==> src/rtl/fifo_sync_param.sv <==
// Parametrised single-clock FIFO with standard or first-word-fall-through read,
// occupancy count, almost-full/almost-empty thresholds, synchronous flush and error pulses.
module fifo_sync_param #(
    parameter int DEPTH     = 16,
    parameter int WIDTH     = 8,
    parameter int FWFT      = 0,
    parameter int AFULL_TH  = DEPTH - 2,
    parameter int AEMPTY_TH = 2
) (
    input  logic                     CLK,
    input  logic                     RST,
    input  logic                     CLR,
    input  logic                     W_EN,
    input  logic [WIDTH-1:0]         W_DI,
    input  logic                     REN,
    output logic [WIDTH-1:0]         R_DO,
    output logic                     R_VALID,
    output logic                     FULL,
    output logic                     EMPTY,
    output logic                     AFULL,
    output logic                     AEMPTY,
    output logic [$clog2(DEPTH):0]   COUNT,
    output logic                     OVF,
    output logic                     UDF
);

    localparam int AW = $clog2(DEPTH);
    localparam int CW = AW + 1;
    localparam logic [CW-1:0] FULL_C   = CW'(DEPTH);
    localparam logic [CW-1:0] AFULL_C  = CW'(AFULL_TH);
    localparam logic [CW-1:0] AEMPTY_C = CW'(AEMPTY_TH);

    logic [WIDTH-1:0] mem_q [DEPTH];
    logic [AW-1:0]    wptr_q, wptr_d;
    logic [AW-1:0]    rptr_q, rptr_d;
    logic [CW-1:0]    count_q, count_d;
    logic             ovf_q, ovf_d;
    logic             udf_q, udf_d;
    logic             wr_ok, rd_ok;

    assign FULL   = (count_q == FULL_C);
    assign EMPTY  = (count_q == '0);
    assign AFULL  = (count_q >= AFULL_C);
    assign AEMPTY = (count_q <= AEMPTY_C);
    assign COUNT  = count_q;
    assign OVF    = ovf_q;
    assign UDF    = udf_q;

    assign wr_ok = W_EN & ~FULL & ~CLR;
    assign rd_ok = REN & ~EMPTY & ~CLR;

    always_comb begin
        wptr_d  = wptr_q;
        rptr_d  = rptr_q;
        count_d = count_q;
        ovf_d   = W_EN & FULL & ~CLR;
        udf_d   = REN & EMPTY & ~CLR;
        if (CLR) begin
            wptr_d  = '0;
            rptr_d  = '0;
            count_d = '0;
        end else begin
            if (wr_ok) wptr_d = wptr_q + 1'b1;
            if (rd_ok) rptr_d = rptr_q + 1'b1;
            case ({wr_ok, rd_ok})
                2'b10:   count_d = count_q + 1'b1;
                2'b01:   count_d = count_q - 1'b1;
                default: count_d = count_q;
            endcase
        end
    end

    always_ff @(posedge CLK or posedge RST) begin
        if (RST) begin
            wptr_q  <= '0;
            rptr_q  <= '0;
            count_q <= '0;
            ovf_q   <= 1'b0;
            udf_q   <= 1'b0;
        end else begin
            wptr_q  <= wptr_d;
            rptr_q  <= rptr_d;
            count_q <= count_d;
            ovf_q   <= ovf_d;
            udf_q   <= udf_d;
        end
    end

    // Storage has no reset; gating with RST keeps a write coinciding with reset out of the array.
    always_ff @(posedge CLK) begin
        if (wr_ok && !RST) mem_q[wptr_q] <= W_DI;
    end

    generate
        if (FWFT != 0) begin : g_fwft
            assign R_DO    = EMPTY ? '0 : mem_q[rptr_q];
            assign R_VALID = ~EMPTY;
        end else begin : g_std
            logic [WIDTH-1:0] rdata_q;
            logic             rvalid_q;

            always_ff @(posedge CLK or posedge RST) begin
                if (RST) begin
                    rdata_q  <= '0;
                    rvalid_q <= 1'b0;
                end else begin
                    rvalid_q <= rd_ok;
                    if (rd_ok) rdata_q <= mem_q[rptr_q];
                end
            end

            assign R_DO    = rdata_q;
            assign R_VALID = rvalid_q;
        end
    endgenerate

endmodule

==> config.mk <==
export PLATFORM = asap7
export DESIGN_NAME = fifo_sync_param
export DESIGN_NICKNAME = d
export VERILOG_FILES = /design/src/rtl/fifo_sync_param.sv
export SDC_FILE = /design/constraint.sdc
export NUM_CORES = 1
export LEC_CHECK = 0
export BUFFER_PORTS_ARGS = -buffer_cell BUFx2_ASAP7_75t_R
export CORE_ASPECT_RATIO = 2
export CORE_UTILIZATION = 53
export CORNER = WC
export CTS_CLUSTER_SIZE = 14
export DETAILED_ROUTE_END_ITERATION = 12
export GPL_TIMING_DRIVEN = 0
export HOLD_SLACK_MARGIN = 5.0
export PLACE_DENSITY_LB_ADDON = 0.12
export SYNTH_ARGS = -nofsm -noshare
export SYNTH_HDL_FRONTEND = slang
export SYNTH_SLANG_ARGS = --single-unit
export TNS_END_PERCENT = 5
==> constraint.sdc <==
# times in ps, capacitances in fF
create_clock -name CLK -period 780 [get_ports CLK]
set_clock_uncertainty 20 [all_clocks]
set_input_delay 156 -clock CLK [delete_from_list [all_inputs] [get_ports CLK]]
set_output_delay 156 -clock CLK [all_outputs]
set_load 2 [all_outputs]
==> out/qor.yml, run 1 <==
min_path_type: "in -> reg"
cp-start-kind: "flop"
worstSetupPathType: "reg -> reg"
syn_area_um2: 106
fin_crit_ps: 690
row_count: 73
vias_per_cell: 7.12
routedWlPerCell_um: 2.35
critical_path.endpoint_type: "flop"
grt_usage_pct: 11.5
port_buffers: 32
clkTransAtPathRegs_ps: 22
cts_max_level: 4
synth.distinct_cells: 39
vdd_drop_max_v: 0.00232
postCtsSetupBuffers: 0
num_antenna_cells: 0
clk_path_buf_depth: 2
final_common_cell: "DFFHQNx1"
dr.pass1.iters: 4
powerDensity_mw_per_mm2: 4970
n_fill_cell: 1078
ys_ff_latch: 152
grt_pass1_wl_um: 3770
synth_comb_area_leader: "compound AO/OA/AOI/OAI gates"
power.leakage_nw: 1510
fp.dieH_um: 22.0
yosys.area_share.simple_pct: 23.7
drc: 0
rsz0062_at_grt: "no"
ant_nets: 0
synth_fa_ha_area_share_pct: 0.384
slew_violations: 0
yosysSeqAreaShare_pct: 43.6
globalplace.congestion: 0.639
clkLatencyLatePin_ps: 128
final_layout_size_suffix_gt1_share_pct: 32.8
max_freq_mhz: 1450
grt_pass1_vias: 7044
drv_cap: 0
finalInstanceArea_um2: 119
drt_iter0_drc: 139
cts_sinks: 152
dp_hpwl_um: 1860
status: "completed"
nNetsFinal: 898
die-area_um2: 265
fp.coreArea_um2: 197
yosysWarnings: 1
dpl_cell_area_um2: 114
overflow: 0
cts_resized: 0
synth_cells: 808
grt_start_max_net_pins: 17
setup_viol: 0
io_pins: 33
area_delta_synth_final_pct: 11.9
syn_avg_cell_area_um2: 0.132
synth_xor_area_share_pct: 0.603
final_cell_mix: "DFFHQNx1 (128), AO21x1 (122), BUFx2 (88)"
start_util_pct: 54.0
setup_tns_ps: 0
cts_buffers: 17
die_x_um: 12.0
drt_wl_total_um: 2440
hold_viol_final: 0
worst_pin_slew_ps: 145
fin_crit_sh_pct: 88.5
hold_buffers: 0
cts_tree: "built"
relSlewSlack_pct: 54.5
crit_fanout: 7
cts_root_buffer: "BUFx4"
cp_data_required_time_ps: 875
synth_compound_area_share_pct: 24.0
cp_data_arrival_time_ps: 785
via_count: 7421
-- critical path: stages (launching register included) --
cell	delay, ps
DFFASRHQNx1	129
AND4x2	58
OR4x1	82
OAI21x1	39
INVx1	34
FAx1	78
FAx1	75
INVx1	37
NAND2x1	18
AO33x2	58
OR3x1	48
-- power by group --
part	internal [mW]	leakage (nW)	switching (mW)	total [mW]
combinational	0.0912	943	0.0999	0.192
clock	0.0938	93.5	0.0645	0.158
sequential	0.220	471	0.0206	0.242
-- flip-flops by register name (all words and copies together), names as in the netlist --
| register | flops |
|---|---|
| OVF | 1 |
| wptr_q | 4 |
| mem_q | 128 |
| R_VALID | 1 |
| UDF | 1 |
| COUNT | 5 |
| rptr_q | 4 |
| R_DO | 8 |
-- area by class of cell --
class / count / area [um^2] / share of cell area [%]
repair buffers: 33 / 2.48 / 2.08
well taps: 146 / 4.26 / 3.58
plain buffers: 70 / 5.80 / 4.87
tie cells: 24 / 1.05 / 0.882
inverters: 51 / 2.26 / 1.90
flip-flops and latches: 152 / 46.4 / 39.0
clock buffers: 31 / 4.81 / 4.04
multi-input cells: 534 / 51.9 / 43.6
clock inverters: 1 / 0.0729 / 0.0612
-- synthesized netlist by cell type, drive strengths merged --
cell type  instances  area, um^2
OR3               19        1.66
AO22               2       0.262
AND3              21        1.84
AOI211             2       0.350
OR5                2       0.233
TIEHI              1      0.0437
DFFHQN           128        37.3
AO211              1       0.233
DFFASRHQN         24        9.10
NOR2              70        6.12
OA211             19        2.22
BUF               70        5.80
AO221             16        2.33
OAI21              4       0.467
OR2                5       0.437
AOI21              1       0.117
AO32               1       0.117
OR4                9       0.919
INV               51        2.25
XNOR2              4       0.642
OAI22              8        1.17
AND2              62        5.42
NAND3              1       0.160
AND5               2       0.408
OA21              59        6.02
AND4               8       0.831
FA                 2       0.408
AO33               1       0.146
NAND2             82        7.23
AO21             125        11.0
AOI22              8        1.17
-- layer usage --
layer / routed length [um] / GRT usage (%)
M6: 0 / 0
M2: 779 / 21.0
M4: 190 / 2.79
M7: 0 / 0
M5: 111 / 4.99
M3: 1360 / 26.9
-- metrics by stage --
step                      hold WS [ps]  total power [mW]  utilization, %  cells  worst slack, ps
final                             44.6             0.592            60.5   1042             90.1
after global routing              36.3             0.608            60.5   1042             70.7
after CTS                         41.3             0.592            60.5   1042             88.8
after detailed placement          57.4             0.437            58.0   1010             45.8
after global placement            56.6             0.435            57.9   1009             58.5
after floorplan                   53.9             0.394               -    831              134
-- worst paths after layout --
kind	from	to	cells past startpoint	slack [ps]
worst max-delay path	COUNT[0]	COUNT[3]	10	90
worst min-delay path	REN	UDF	2	45
worst max register to register	COUNT[0]	COUNT[3]	10	90
worst min register to register	mem_q[11][0]	mem_q[11][0]	1	57
max in group asynchronous	RST	R_DO[5]	3	589
min in group asynchronous	RST	UDF	2	47
-- logic make-up (layout without fill, tap and decap cells) --
group           after synthesis  count (layout)
compound gates              247             247
other cells                   1              24
fa+ha+maj                     2               2
buf+inv                     121             186
simple gates                281             281
flops                       152             152
xor+xnor                      4               4
(Power assumes the default switching activity.)
==> inputs of run 2 (changes only) <==
--- a/config.mk
+++ b/config.mk
@@ -11,7 +11,7 @@
 export CORNER = WC
 export CTS_CLUSTER_SIZE = 14
 export DETAILED_ROUTE_END_ITERATION = 12
-export GPL_TIMING_DRIVEN = 0
+export GPL_TIMING_DRIVEN = 1
 export HOLD_SLACK_MARGIN = 5.0
 export PLACE_DENSITY_LB_ADDON = 0.12
 export SYNTH_ARGS = -nofsm -noshare
==> constraint.sdc (replaced) <==
# times in ps, capacitances in fF
create_clock -name CLK -period 780 [get_ports CLK]
set_clock_uncertainty 20 [all_clocks]
set_input_delay 39 -clock CLK [delete_from_list [all_inputs] [get_ports CLK]]
set_output_delay 39 -clock CLK [all_outputs]
set_load 2 [all_outputs]
==> out/qor.yml, run 2 (synthesized netlist as in run 1, its figures left out) <==
status: "completed"
overflow: 0
cts_root_buffer: "BUFx4"
drt_wl_total_um: 2370
worst_pin_slew_ps: 270
seqPwrFrac_pct: 40.4
final_cell_mix: "DFFHQNx1 (128), AO21x1 (122), NAND2x1 (81)"
fp.dieH_um: 22.0
ant_nets: 0
crit_fanout: 8
globalplace.congestion: 0.575
switching_power_mw: 0.187
final_common_cell: "DFFHQNx1"
fp.coreArea_um2: 197
row_count: 73
critical_path.endpoint_type: "flop"
numPlacedInstances: 944
min_path_type: "in -> reg"
clkTransAtPathRegs_ps: 23
hp-start: "CLR"
clkLatencyLatePin_ps: 129
worstPathCellList: "AND4x2 > OR4x1 > OAI21x1 > INVx1 > FAx1 > FAx1 > INVx1 > NAND2x1 > AO33x2 > OR3x1"
dpl_cell_area_um2: 109
cp_data_required_time_ps: 882
drc: 0
cp_data_arrival_time_ps: 792
finalInstanceArea_um2: 117
relSlewSlack_pct: 15.5
num_antenna_cells: 0
area_delta_synth_final_pct: 10.4
rsz0062_at_grt: "no"
crit_family: "simple AND/OR/NAND/NOR gates"
cts_sinks: 152
max_freq_mhz: 1450
hold_viol_final: 0
worstSetupPathType: "reg -> reg"
routedWlPerCell_um: 2.33
startpoint: "COUNT[3]"
io_pins: 33
p_int_mw: 0.418
drv_cap: 0
grt_usage_pct: 11.1
clk_path_buf_depth: 2
cts_buffers: 17
nNetsFinal: 874
clockPowerShare_pct: 30.3
regMostFlops: "mem_q"
via_count: 7417
fin_crit_sh_pct: 88.4
fin_crit_ps: 690
crit_buf_inv: 2
cts_tree: "built"
largest_reg_flops: 128
cts_max_level: 4
power.share.switching_pct: 30.8
die_x_um: 12.0
final_layout_size_suffix_gt1_share_pct: 31.1
powerDensity_mw_per_mm2: 5160
grt_pass1_wl_um: 3650
vias_per_cell: 7.29
setup_viol: 0
die-area_um2: 265
grt_pass1_vias: 6709
setup_tns_ps: 0
start_util_pct: 54.0
layout.cells.non_filler: 1018
p_comb_share_pct: 29.3
power.leakage_nw: 1430
critPathMaxStageDelay_ps: 131
port_buffers: 32
grt_start_max_net_pins: 51
slew_violations: 0
dp_hpwl_um: 1570
dr.pass1.iters: 4
drt_iter0_drc: 185
r2r_start: "COUNT[3]"
cpMaxStageDelayCell: "DFFASRHQNx1"
cp-start-kind: "flop"
vdd_drop_max_v: 0.00179
==> run 2: cell types whose count changed in the layout (fill, tap and decap cells not counted), sizes merged <==
| cell | previous run | this run |
|---|---|---|
| INV | 52 | 58 |
| BUF | 134 | 104 |
==> run 2: final timing paths <==
check                               endpoint  slack, ps  cells past startpoint
min in group asynchronous          wptr_q[3]         34                      5
worst max register to register      COUNT[3]         90                     10
max in group asynchronous           COUNT[4]        641                      5
worst min-delay path               wptr_q[2]         19                      4
worst min register to register  mem_q[11][0]         59                      1
worst max-delay path                COUNT[3]         90                     10
==> run 2: area by class of cell <==
| class | instances | area, um^2 |
|---|---|---|
| clock buffers | 25 | 5.21 |
| clock inverters | 7 | 0.554 |
| fillers | 1010 | 79.5 |
| inverters | 51 | 2.27 |
| multi-input cells | 534 | 51.9 |
| flip-flops and latches | 152 | 46.4 |
| well taps | 146 | 4.26 |
| tie cells | 24 | 1.05 |
| repair buffers | 79 | 5.77 |
==> run 2: metal layers <==
layer	up-vias	track usage, %	part of all wire [%]	wire (um)
M1	2798	-	-	-
M3	452	25.5	56	1330
M5	0	2.97	2.3	55
M6	0	0	0	0
M2	4111	22.3	34	805
M4	56	2.58	7.8	184
M7	-	0	0	0
==> run 2: power groups by stage <==
stage / clock (mW) / sequential [mW] / combinational, mW
CTS: 0.184 / 0.245 / 0.177
finish: 0.184 / 0.245 / 0.178
global placement: 0 / 0.250 / 0.172
floorplan: 0 / 0.244 / 0.150
detailed placement: 0 / 0.250 / 0.173
global route: 0.191 / 0.247 / 0.185
==> run 2: through the flow <==
step / hold slack (ps) / worst slack (ps) / power (mW) / utilization (%)
after floorplan: 20.7 / 158 / 0.394 / -
after global placement: 56.9 / 111 / 0.422 / 55.2
after detailed placement: 58.7 / 100 / 0.423 / 55.2
after CTS: 5.10 / 98.4 / 0.606 / 59.5
after global routing: 13.7 / 68.1 / 0.623 / 59.6
final: 19.4 / 90.4 / 0.606 / 59.6
==> run 2: timing repair <==
item / CTS / global route
setup buffers: 0 / 0
endpoints found under the setup margin: 0 / 0
hold buffers: 37 / 5
resized for setup: 0 / 0
hold endpoints to repair: 159 / 12
==> run 2: tightest hold or removal path, cell delays in order <==
cell and delay (ps):
BUFx2 20, BUFx2 43, AO211x2 66, OAI21x1 20
==> inputs of run 3 (changes only) <==
--- a/config.mk
+++ b/config.mk
@@ -13,7 +13,7 @@
 export DETAILED_ROUTE_END_ITERATION = 12
 export GPL_TIMING_DRIVEN = 1
 export HOLD_SLACK_MARGIN = 5.0
-export PLACE_DENSITY_LB_ADDON = 0.12
+export PLACE_DENSITY = 0.79
 export SYNTH_ARGS = -nofsm -noshare
 export SYNTH_HDL_FRONTEND = slang
 export SYNTH_SLANG_ARGS = --single-unit
==> out/qor.yml, run 3 (synthesized netlist as in run 1, its figures left out) <==
dr.pass1.iters: 4
ant_nets: 0
grt_start_max_net_pins: 55
rsz0062_at_grt: "no"
drc: 0
fp.coreArea_um2: 197
port_buffers: 32
io_pins: 33
cp_data_required_time_ps: 879
final_common_cell: "DFFHQNx1"
p_comb_share_pct: 28.6
setup_viol: 0
min_path_type: "in -> reg"
overflow: 0
crit_fanout: 8
vdd_drop_max_v: 0.00275
fin_crit_ps: 686
powerDensity_mw_per_mm2: 5110
cp-start-kind: "flop"
power.leakage_nw: 1430
cp_data_arrival_time_ps: 785
seqPwrFrac_pct: 40.7
die_x_um: 12.0
final_cell_mix: "DFFHQNx1 (128), AO21x1 (122), NAND2x1 (81)"
globalplace.congestion: 0.547
worstSetupPathType: "reg -> reg"
final_util_pct: 59.5
dp_hpwl_um: 1380
switching_power_mw: 0.175
drt_wl_total_um: 2050
grt_pass1_vias: 6505
cts_root_buffer: "BUFx4"
post-place-ws_ps: 98.4
clk_path_buf_depth: 2
largest_reg_flops: 128
power.share.switching_pct: 29.3
clkLatencyLatePin_ps: 127
drt_iter0_drc: 161
p_int_mw: 0.422
via_count: 7110
die-area_um2: 265
routedWlPerCell_um: 2.02
clkTransAtPathRegs_ps: 21
status: "completed"
final_layout_size_suffix_gt1_share_pct: 30.6
total_power_mw: 0.598
grt_usage_pct: 9.64
start_util_pct: 54.0
row_count: 73
critical_path.endpoint_type: "flop"
cts_sinks: 152
vias_per_cell: 7.03
relSlewSlack_pct: 18.8
slew_violations: 0
hold_viol_final: 0
drv_cap: 0
area_delta_synth_final_pct: 10.0
cts_max_level: 4
regMostFlops: "mem_q"
fin_crit_sh_pct: 87.9
final.setup.worst_slack_ps: 94.3
worst_pin_slew_ps: 260
grt_pass1_wl_um: 3230
cts_buffers: 17
max_freq_mhz: 1460
cts_tree: "built"
nNetsFinal: 868
clockPowerShare_pct: 30.7
fp.dieH_um: 22.0
setup_tns_ps: 0
num_antenna_cells: 0
## run 3: cell type report
cell class                      count  area (um^2)
Timing Repair Buffer               73         5.38
Tie cell                           24         1.05
Sequential cell                   152         46.4
Inverter                           51         2.27
Fill cell                        1028         79.8
Tap cell                          146         4.26
Clock inverter                      3        0.219
Clock buffer                       29         5.58
Multi-Input combinational cell    534         51.9
## run 3: critical path, cell delays in order (launching register included)
cell and delay [ps]:
DFFASRHQNx1 130, AND4x2 63, OR4x1 79, OAI21x1 37, INVx1 33, FAx1 74
FAx1 72, INVx1 37, NAND2x1 18, AO33x2 67, OR3x1 47
## run 3: repair_timing
action,in CTS,in global routing
gates resized for setup,0,0
hold endpoints to repair,160,0
hold buffers,36,0
setup endpoints to repair,0,0
setup buffers,0,0
## run 3: routing by layer
layer	GRT usage (%)	share of wire (%)	routed length (um)
M3	22.8	57	1180
M5	2.54	1.9	38
M7	0	0	0
M6	0	0	0
M4	2.24	6.5	133
M2	18.8	34	700
## run 3: worst paths after layout
check	from	end	slack, ps	cells past startpoint
max	COUNT[3]	COUNT[3]	94	10
min	W_DI[7]	mem_q[7][7]	11	5
max reg2reg	COUNT[3]	COUNT[3]	94	10
min reg2reg	mem_q[11][0]	mem_q[11][0]	60	1
max in group asynchronous	RST	R_DO[3]	642	5
min in group asynchronous	RST	wptr_q[3]	37	5
## run 3: power groups by stage
stage | combinational, mW | sequential (mW) | clock [mW]
global route | 0.179 | 0.246 | 0.191
global placement | 0.167 | 0.249 | 0
CTS | 0.171 | 0.244 | 0.185
floorplan | 0.150 | 0.244 | 0
detailed placement | 0.168 | 0.249 | 0
finish | 0.171 | 0.244 | 0.184
## run 3: metrics by stage
step	instances	hold slack [ps]	cell area (um^2)
after CTS	1012	7.52	117
final	1012	11.4	117
after detailed placement	944	55.8	109
after global routing	1012	6.51	117
after global placement	944	55.2	109
after floorplan	831	20.7	107
